`src/rtl/shared_mem_arbiter_if.sv`:
```
`default_nettype none
// ============================================================================
// shared_mem_arbiter_if : requester, memory-port, clear and read-response bus
// Revision: 1.0
// ============================================================================
interface shared_mem_arbiter_if #(
  parameter int NUM_REQ = 4,
  parameter int ID_W    = 2,
  parameter int ADDR_W  = 3,
  parameter int DATA_W  = 8
);
  logic [NUM_REQ-1:0]        req;
  logic [NUM_REQ-1:0]        req_we;
  logic [NUM_REQ*ADDR_W-1:0] req_addr;
  logic [NUM_REQ*DATA_W-1:0] req_wdata;
  logic [NUM_REQ-1:0]        gnt;
  logic                      clr_start;
  logic                      clr_busy;
  logic                      clr_done;
  logic                      mem_en;
  logic                      mem_we;
  logic [ADDR_W-1:0]         mem_addr;
  logic [DATA_W-1:0]         mem_wdata;
  logic [DATA_W-1:0]         mem_rdata;
  logic                      rd_valid;
  logic [DATA_W-1:0]         rd_data;
  logic [ID_W-1:0]           rd_id;

  modport slave (
    input  req, req_we, req_addr, req_wdata, clr_start, mem_rdata,
    output gnt, clr_busy, clr_done, mem_en, mem_we, mem_addr, mem_wdata,
           rd_valid, rd_data, rd_id
  );

  modport master (
    output req, req_we, req_addr, req_wdata, clr_start, mem_rdata,
    input  gnt, clr_busy, clr_done, mem_en, mem_we, mem_addr, mem_wdata,
           rd_valid, rd_data, rd_id
  );
endinterface
`default_nettype wire

```
`src/rtl/shared_mem_arbiter.sv`:
```
`default_nettype none
// ============================================================================
// shared_mem_arbiter : round-robin arbiter and clear sequencer for a shared RF
// Revision: 1.0
// ============================================================================
module shared_mem_arbiter #(
  parameter int NUM_REQ = 4,
  parameter int ID_W    = 2,
  parameter int ADDR_W  = 3,
  parameter int DATA_W  = 8
) (
  input  logic                clk,
  input  logic                rst_n,
  shared_mem_arbiter_if.slave bus
);
  localparam int                DEPTH       = 1 << ADDR_W;
  localparam logic [0:0]        c_st_clear  = 1'b0;
  localparam logic [0:0]        c_st_arb    = 1'b1;
  localparam logic [ADDR_W-1:0] c_last_addr = ADDR_W'(DEPTH - 1);
  localparam logic [ID_W-1:0]   c_last_id   = ID_W'(NUM_REQ - 1);

  logic [0:0]         r_state;
  logic [0:0]         w_state_nxt;
  logic [ADDR_W-1:0]  r_cnt;
  logic [ID_W-1:0]    r_ptr;
  logic               w_clr_busy;
  logic               w_arb_en;
  logic               w_found;
  logic               w_xfer;
  logic [ID_W-1:0]    w_sel;
  logic [NUM_REQ-1:0] w_gnt;
  logic [ID_W-1:0]    w_rr_idx  [NUM_REQ];
  logic [ADDR_W-1:0]  w_req_addr[NUM_REQ];
  logic [DATA_W-1:0]  w_req_data[NUM_REQ];

  logic               r_mem_en;
  logic               r_mem_we;
  logic [ADDR_W-1:0]  r_mem_addr;
  logic [DATA_W-1:0]  r_mem_wdata;
  logic               r_clr_done;
  logic               r_port_rd;
  logic [ID_W-1:0]    r_port_id;
  logic               r_rd_valid;
  logic [DATA_W-1:0]  r_rd_data;
  logic [ID_W-1:0]    r_rd_id;

  for (genvar k = 0; k < NUM_REQ; k++) begin : g_slice
    assign w_req_addr[k] = bus.req_addr[k*ADDR_W +: ADDR_W];
    assign w_req_data[k] = bus.req_wdata[k*DATA_W +: DATA_W];
    assign w_rr_idx[k]   = ID_W'((int'(r_ptr) + k) % NUM_REQ);
  end

  always_ff @(posedge clk) begin
    if (!rst_n) r_state <= c_st_clear;
    else        r_state <= w_state_nxt;
  end

  always_comb begin
    w_state_nxt = r_state;
    case (r_state)
      c_st_clear: if (r_cnt == c_last_addr) w_state_nxt = c_st_arb;
      c_st_arb:   if (bus.clr_start)        w_state_nxt = c_st_clear;
      default:    w_state_nxt = c_st_clear;
    endcase
  end

  always_comb begin
    w_clr_busy = 1'b0;
    w_arb_en   = 1'b0;
    case (r_state)
      c_st_clear: w_clr_busy = 1'b1;
      c_st_arb:   w_arb_en   = ~bus.clr_start;
      default:    w_clr_busy = 1'b0;
    endcase
  end

  // Scan from the farthest offset down so the requester closest to r_ptr wins.
  always_comb begin
    w_sel   = '0;
    w_found = 1'b0;
    for (int i = NUM_REQ - 1; i >= 0; i--) begin
      if (bus.req[w_rr_idx[i]]) begin
        w_sel   = w_rr_idx[i];
        w_found = 1'b1;
      end
    end
  end

  assign w_xfer = rst_n & w_arb_en & w_found;
  assign w_gnt  = w_xfer ? (NUM_REQ'(1) << w_sel) : '0;

  always_ff @(posedge clk) begin
    if (!rst_n) begin
      r_cnt       <= '0;
      r_ptr       <= '0;
      r_mem_en    <= 1'b0;
      r_mem_we    <= 1'b0;
      r_mem_addr  <= '0;
      r_mem_wdata <= '0;
      r_clr_done  <= 1'b0;
      r_port_rd   <= 1'b0;
      r_port_id   <= '0;
      r_rd_valid  <= 1'b0;
      r_rd_data   <= '0;
      r_rd_id     <= '0;
    end else begin
      r_clr_done <= 1'b0;
      r_port_rd  <= 1'b0;
      if (w_clr_busy) begin
        r_cnt       <= r_cnt + ADDR_W'(1);
        r_mem_en    <= 1'b1;
        r_mem_we    <= 1'b1;
        r_mem_addr  <= r_cnt;
        r_mem_wdata <= '0;
        r_clr_done  <= (r_cnt == c_last_addr);
      end else if (w_xfer) begin
        r_ptr       <= (w_sel == c_last_id) ? '0 : w_sel + ID_W'(1);
        r_mem_en    <= 1'b1;
        r_mem_we    <= bus.req_we[w_sel];
        r_mem_addr  <= w_req_addr[w_sel];
        r_mem_wdata <= w_req_data[w_sel];
        r_port_rd   <= ~bus.req_we[w_sel];
        r_port_id   <= w_sel;
      end else begin
        r_mem_en <= 1'b0;
        r_mem_we <= 1'b0;
        if (bus.clr_start) r_cnt <= '0;
      end
      // Read data is sampled while the command is on the port (async RF read).
      r_rd_valid <= r_port_rd;
      if (r_port_rd) begin
        r_rd_data <= bus.mem_rdata;
        r_rd_id   <= r_port_id;
      end
    end
  end

  assign bus.gnt       = w_gnt;
  assign bus.clr_busy  = w_clr_busy;
  assign bus.clr_done  = r_clr_done;
  assign bus.mem_en    = r_mem_en;
  assign bus.mem_we    = r_mem_we;
  assign bus.mem_addr  = r_mem_addr;
  assign bus.mem_wdata = r_mem_wdata;
  assign bus.rd_valid  = r_rd_valid;
  assign bus.rd_data   = r_rd_data;
  assign bus.rd_id     = r_rd_id;
endmodule
`default_nettype wire

```
`src/flat_wrapper.sv`:
```
// flat-port wrapper written by rule: the top's interface ports become plain ports
module shared_mem_arbiter_flat 
#(
  parameter int NUM_REQ = 4,
  parameter int ID_W    = 2,
  parameter int ADDR_W  = 3,
  parameter int DATA_W  = 8
)
  (clk, rst_n, bus_req, bus_req_we, bus_req_addr, bus_req_wdata, bus_clr_start, bus_mem_rdata, bus_gnt, bus_clr_busy, bus_clr_done, bus_mem_en, bus_mem_we, bus_mem_addr, bus_mem_wdata, bus_rd_valid, bus_rd_data, bus_rd_id);
  shared_mem_arbiter_if #(.NUM_REQ(NUM_REQ), .ID_W(ID_W), .ADDR_W(ADDR_W), .DATA_W(DATA_W)) bus_i ();
  input  logic clk;
  input  logic rst_n;
  input wire logic [$bits(bus_i.req)-1:0] bus_req;
  input wire logic [$bits(bus_i.req_we)-1:0] bus_req_we;
  input wire logic [$bits(bus_i.req_addr)-1:0] bus_req_addr;
  input wire logic [$bits(bus_i.req_wdata)-1:0] bus_req_wdata;
  input wire logic [$bits(bus_i.clr_start)-1:0] bus_clr_start;
  input wire logic [$bits(bus_i.mem_rdata)-1:0] bus_mem_rdata;
  output wire logic [$bits(bus_i.gnt)-1:0] bus_gnt;
  output wire logic [$bits(bus_i.clr_busy)-1:0] bus_clr_busy;
  output wire logic [$bits(bus_i.clr_done)-1:0] bus_clr_done;
  output wire logic [$bits(bus_i.mem_en)-1:0] bus_mem_en;
  output wire logic [$bits(bus_i.mem_we)-1:0] bus_mem_we;
  output wire logic [$bits(bus_i.mem_addr)-1:0] bus_mem_addr;
  output wire logic [$bits(bus_i.mem_wdata)-1:0] bus_mem_wdata;
  output wire logic [$bits(bus_i.rd_valid)-1:0] bus_rd_valid;
  output wire logic [$bits(bus_i.rd_data)-1:0] bus_rd_data;
  output wire logic [$bits(bus_i.rd_id)-1:0] bus_rd_id;
  assign bus_i.req = bus_req;
  assign bus_i.req_we = bus_req_we;
  assign bus_i.req_addr = bus_req_addr;
  assign bus_i.req_wdata = bus_req_wdata;
  assign bus_i.clr_start = bus_clr_start;
  assign bus_i.mem_rdata = bus_mem_rdata;
  assign bus_gnt = bus_i.gnt;
  assign bus_clr_busy = bus_i.clr_busy;
  assign bus_clr_done = bus_i.clr_done;
  assign bus_mem_en = bus_i.mem_en;
  assign bus_mem_we = bus_i.mem_we;
  assign bus_mem_addr = bus_i.mem_addr;
  assign bus_mem_wdata = bus_i.mem_wdata;
  assign bus_rd_valid = bus_i.rd_valid;
  assign bus_rd_data = bus_i.rd_data;
  assign bus_rd_id = bus_i.rd_id;
  shared_mem_arbiter #(.NUM_REQ(NUM_REQ), .ID_W(ID_W), .ADDR_W(ADDR_W), .DATA_W(DATA_W)) u_core (.clk(clk), .rst_n(rst_n), .bus(bus_i));
endmodule
```
`config.mk`:
```
export PLATFORM = asap7
export DESIGN_NAME = shared_mem_arbiter_flat
export DESIGN_NICKNAME = d
export VERILOG_FILES = /design/src/rtl/shared_mem_arbiter_if.sv /design/src/rtl/shared_mem_arbiter.sv /design/src/flat_wrapper.sv
export SDC_FILE = /design/constraint.sdc
export NUM_CORES = 1
export LEC_CHECK = 0
export ABC_CLOCK_PERIOD_IN_PS = 1040
export BUFFER_PORTS_ARGS = -buffer_cell BUFx2_ASAP7_75t_R
export CELL_PAD_IN_SITES_DETAIL_PLACEMENT = 0
export CELL_PAD_IN_SITES_GLOBAL_PLACEMENT = 1
export CORE_MARGIN = 1.2
export CORE_UTILIZATION = 40
export CORNER = WC
export DETAILED_ROUTE_END_ITERATION = 10
export PLACE_DENSITY = 0.91
export SLEW_MARGIN = 20
export SYNTH_ARGS = -nofsm -noshare
export SYNTH_HDL_FRONTEND = slang
export SYNTH_SLANG_ARGS = --single-unit
```
`constraint.sdc`:
```
# times in ps, capacitances in fF
create_clock -name clk -period 1040 [get_ports clk]
set_input_delay 260 -clock clk [delete_from_list [all_inputs] [get_ports clk]]
set_output_delay 260 -clock clk [all_outputs]
set_load 3 [all_outputs]
```
# Word-level counts from Yosys, hierarchy flattened
# Index checks and enable logic that the tools add are counted.
[op_classes]
shift = 1
add_sub_neg = 5
bitwise_logic = 7
magnitude_cmp = 6
n_reduce_logical = 5
n_eq_ne = 5
n_mux = 40
[op_table]
columns = ["cell", "n"]
rows = [
  ["two-way mux 3 bit", 7],
  ["two-way mux 1 bit", 17],
  ["binary-select mux 8 bit (select 2 bit)", 1],
  ["two-way mux 8 bit", 2],
  ["< comparator 2 x 3 -> 1 bit (second input constant)", 5],
  ["binary-select mux 1 bit (select 2 bit)", 5],
  ["two-way mux 2 bit", 5],
  ["binary-select mux 3 bit (select 2 bit)", 1],
  ["inequality test 2 bit (second input constant)", 3],
  ["AND reduction 2 bit", 3],
  ["adder 2 x 1 -> 2 bit (second input constant)", 2],
  ["adder 2 bit (second input constant)", 2],
  ["two-way mux 4 bit", 1],
  ["NOT 1 bit", 4],
  ["left shift 1 x 2 -> 4 bit (first input constant)", 1],
  ["adder 3 x 1 -> 3 bit (second input constant)", 1],
  ["equality test 3 bit (second input constant)", 1],
  ["greater-or-equal comparator 3 bit (second input constant)", 1],
  ["NOT 2 -> 3 bit", 1],
  ["AND reduction 3 bit", 1],
  ["AND 1 bit", 2],
  ["equality test 2 bit (second input constant)", 1],
  ["one-hot mux 1 bit (2 select lines)", 1],
  ["OR reduction 2 bit", 1],
]
[totals]
wordCells = 82
ff_bits = 34
input_bits = 63

# Longest topological paths before layout
[depth]
ltp_word = 13
depth_mapped = 8
mapped_depth_nobuf = 6

# Least setup slack after synthesis
# Ideal clock, no wire load.
[synth_path]
path_kind = "input to output"
start = "input bus_clr_start"
end = "output bus_gnt[1]"
path_slack_ps = 262.1
n_path_buf = 2
arrival_time_ps = 517.9
required_ps = 780.0
cell_stages = 5
cell_sequence = "NOR2x1 -> AND3x1 -> BUFx2 -> BUFx2 -> AND3x1"
[synth_between]
elab_chain_len = 5
[synth_rtl]
columns = ["item", "line", "source"]
rows = [
  ["start, declared", "flat_wrapper.sv:17", "input wire logic [$bits(bus_i.clr_start)-1:0] bus_clr_start;"],
  ["NOT 1 bit", "shared_mem_arbiter.sv:72", "c_st_arb: w_arb_en = ~bus.clr_start;"],
  ["two-way mux 1 bit", "shared_mem_arbiter.sv:70", "case (r_state)"],
  ["AND 1 bit (2 in series)", "shared_mem_arbiter.sv:89", "assign w_xfer = rst_n & w_arb_en & w_found;"],
  ["two-way mux 4 bit", "shared_mem_arbiter.sv:90", "assign w_gnt = w_xfer ? (NUM_REQ'(1) << w_sel) : '0;"],
  ["end, declared", "flat_wrapper.sv:19", "output wire logic [$bits(bus_i.gnt)-1:0] bus_gnt;"],
]
# Every way passes these cells.

# Final worst setup path
[layout_path]
start = "input rst_n"
end = "output bus_gnt[3]"
[layout_between]
elab_chain_len = 3
[layout_rtl]
columns = ["item", "line", "source"]
rows = [
  ["start, declared", "flat_wrapper.sv:12", "input logic rst_n;"],
  ["AND 1 bit (2 in series)", "shared_mem_arbiter.sv:89", ""],
  ["two-way mux 4 bit", "shared_mem_arbiter.sv:90", ""],
]
# Every way passes these cells.

==> results.md <==
- Total CTS buffers: 5
- Crit path buffers/inverters: 3
- Register area: 9.91 um2
- FILL cells: 409
- Area after DPL: 35.5 um2
- Status: complete, no violations
- Setup TNS: 0 ps
- CTS root buffer: BUFx2
- DRT antenna net count: 0
- Worst-path clk slew: ~53 ps
- Register area share after synthesis: 0.338
- Hold Path Stages: 2
- Vias in the first global route: 2340
- Tot GR Track Use: 0.0676
- I/O Pins: 93
- Post-Route WL: 668 um
- Fin crit share: 0.818
- #FFs+latches synth: 34
- Leak: 497 nW
- R2r startpoint: u_core.r_state$_SDFF_PN0_
- Slew Viols, Final: 0
- Worst IR drop on VDD: 0.000683 V
- Sw frac: 0.229
- Post-CTS sizing: 0
- CP Cell Sequence: BUFx2 > AND3x1 > BUFx2 > AND3x1 > BUFx2
- Hold Fails Final Rpt: 0
- Required @ worst endpoint: 780 ps
- Crit path max-delay family: buffers and inverters
- Startpoint Class: input pin
- Initial Util: 0.413
- CP endpoint kind: output pin
- Drt drc: 0
- Placeable Area: 71.0 um2
- Final instance area: 36.7 um2
- Leading cell types in the layout, fill and taps excluded: BUFx2 (99), DFFHQNx1 (34), INVx1 (32), AND2x2 (32), AND3x1 (20)
- # H-tree levels: 2
- Synthesized area: 29.3 um2
- Synth top area cells: DFFHQNx1 (34%), AND2x2 (9.6%), OA211x2 (7.2%), BUFx2 (7.0%), AND3x1 (6.0%)
- RSZ-0062 raised after global routing: false
- CTS tree: done
- Min-Delay Startpoint: u_core.bus.mem_addr[0]$_SDFFE_PN0P_
- Port buffer count: 92
- Slew @ Worst Pin: 190 ps
- Wire per inst: about 1.8 um
- Worst Hold End: u_core.bus.mem_addr[0]$_SDFFE_PN0P_
- 1st-iter DRT viols: 56
- # hold bufs at CTS: 0
- Via-to-Cell Ratio: between 6 and 7
- Distinct cells, synth: 29
- Total grt overflow: 0
- Die area: 120 um2
- Fraction of synthesized cell area taken by the top area cell type: 0.338
- Final Net Count: 381
- Critical Path Max Stage Delay: 89 ps
- Final setup fails: 0
- Skew-Pair Late Insertion Delay: 78 ps
- Pwr Total: 0.0686 mW
- CP Class: in -> out
- Die width: 11.0 um
- Synth warn: 1
- Post-layout util: 0.517
- Power Dens Cells: 1870 nW/um2
- Max Cap Viol: 0
- Pin count of the biggest net entering global routing: 25
- # clock sinks: 34
- Min-delay worst type: reg -> reg
- DPL Wire Length: roughly 540 um
- Fmax: 1180 MHz
- Switching power: 0.0157 mW
- CP Max Fanout: 24
- DP Cell Count: 373
- Via count: 2404
- Post-synth net total: 311
- Multi-input logic area: 15.5 um2
- Fraction of layout cells with a size suffix above 1: 0.555
- Finished Layout Cells: 381
- Postcts setup bufs: 0
- RR Endpoint: u_core.bus.mem_wdata[5]$_SDFFE_PN0P_
- Die height: 11.0 um
- Clock period minus final worst setup slack: 851 ps
- Worst Skew: 7.53 ps
- Global-route wire length before repair: 1060 um
- Worst slew margin: 0.406
- Most common cell after layout, fill and taps aside: BUFx2
- Gpl congestion: ~0.53
- Arr. time, crit path: 591 ps
- Logic pwr share: 0.157
- R2r setup slk: 525 ps
- TritonRoute pass-1 iters: 3
- Ant diodes: 0
- Clock Path Buffers: 2
- Layout Area Growth over Synthesis: 25.1%
- CP max-delay cell: AND3x1
- Reg power frac: 0.456
- Largest area contributor in the netlist: DFFHQNx1
- Design internal power: 0.0524 mW
- FP Rows: 31
- Critical path origin: rst_n
- Clock power frac: 0.387
- Most common cell on crit path: BUFx2
- Post-Synthesis Mean Instance Area: 0.118 um2
- Post-Synthesis Cells: 248
- R2R depth: 6
tightest hold or removal path, delay by kind of cell, from the launching register on:
| family | cells | cell delay (ps) |
|---|---|---|
| compound gates | 2 | 51 |
| flops | 1 | 85 |
logic make-up after synthesis:
family                 synth area share
AO/OA/AOI/OAI                     0.268
buffers and inverters             0.132
AND/OR/NAND/NOR                   0.262
flip-flops                        0.338
layout make-up:
class                      count  area share
clock buffer                   8      0.0306
inverter                      33      0.0398
multi-input combinational    150       0.423
sequential                    34       0.270
tap                           62      0.0493
timing repair buffer          94       0.187
synthesized netlist by cell type:
| master | n |
|---|---|
| OAI22x1 | 1 |
| OA211x2 | 18 |
| AND3x1 | 20 |
| OR2x2 | 8 |
| NOR2x1 | 4 |
| AO32x1 | 6 |
| OA21x2 | 8 |
| AOI221x1 | 1 |
| BUFx6f | 2 |
| AO222x2 | 3 |
| NAND3x1 | 1 |
| AOI211x1 | 1 |
| OR3x1 | 8 |
| AO31x2 | 1 |
| INVx2 | 1 |
| INVx1 | 32 |
| BUFx2 | 28 |
| AO221x1 | 1 |
| BUFx3 | 1 |
| OAI21x1 | 4 |
| OR4x1 | 5 |
| OA22x2 | 1 |
| AO21x1 | 12 |
| AO22x1 | 1 |
| NAND2x1 | 8 |
| AND2x2 | 32 |
| OA31x2 | 3 |
| AOI21x1 | 3 |
| DFFHQNx1 | 34 |
through the flow:
step	hold WS, ps	setup WS [ps]
floorplan	102	262
CTS	109	190
global placement	112	195
global route	115	174
finish	107	189
detailed placement	108	190
worst max-delay path by stage:
stage | to | slack, ps | cells after the start
3_5_place_dp | bus_gnt[3] | 190 | 5
6_report | bus_gnt[3] | 189 | 5
3_3_place_gp | bus_gnt[3] | 195 | 5
4_1_cts | bus_gnt[3] | 190 | 5
2_1_floorplan | bus_gnt[1] | 262 | 5
5_1_grt | bus_gnt[3] | 174 | 5
flip-flops by register name (all words and copies together) (netlist names):
register              cells
u_core.r_cnt              3
u_core.r_port_id          2
u_core.bus.mem_en         1
u_core.r_state            1
u_core.bus.mem_addr       3
u_core.r_port_rd          1
u_core.bus.rd_id          2
u_core.r_ptr              2
u_core.bus.mem_wdata      8
u_core.bus.rd_valid       1
u_core.bus.rd_data        8
u_core.bus.mem_we         1
u_core.bus.clr_done       1
power groups by stage:
stage	Clock [mW]	Sequential [mW]	Combinational (mW)
after CTS	0.0267	0.0313	0.0107
after floorplan	0	0.0323	0.00737
after global routing	0.0276	0.0314	0.0112
final	0.0265	0.0313	0.0107
after global placement	0	0.0326	0.0107
after detailed placement	0	0.0326	0.0107
metal layers:
metal  wire, um  up-vias  global-route usage  share of wire
M6            0        0                   0              0
M4           67       61              0.0317           0.10
M2          257     1209               0.143           0.38
M5           70        2              0.0483           0.10
M1            -      973                   -              -
M3          274      159               0.113           0.41
M7            0        -                   0              0
No activity file was read; power rests on OpenSTA's default activity.
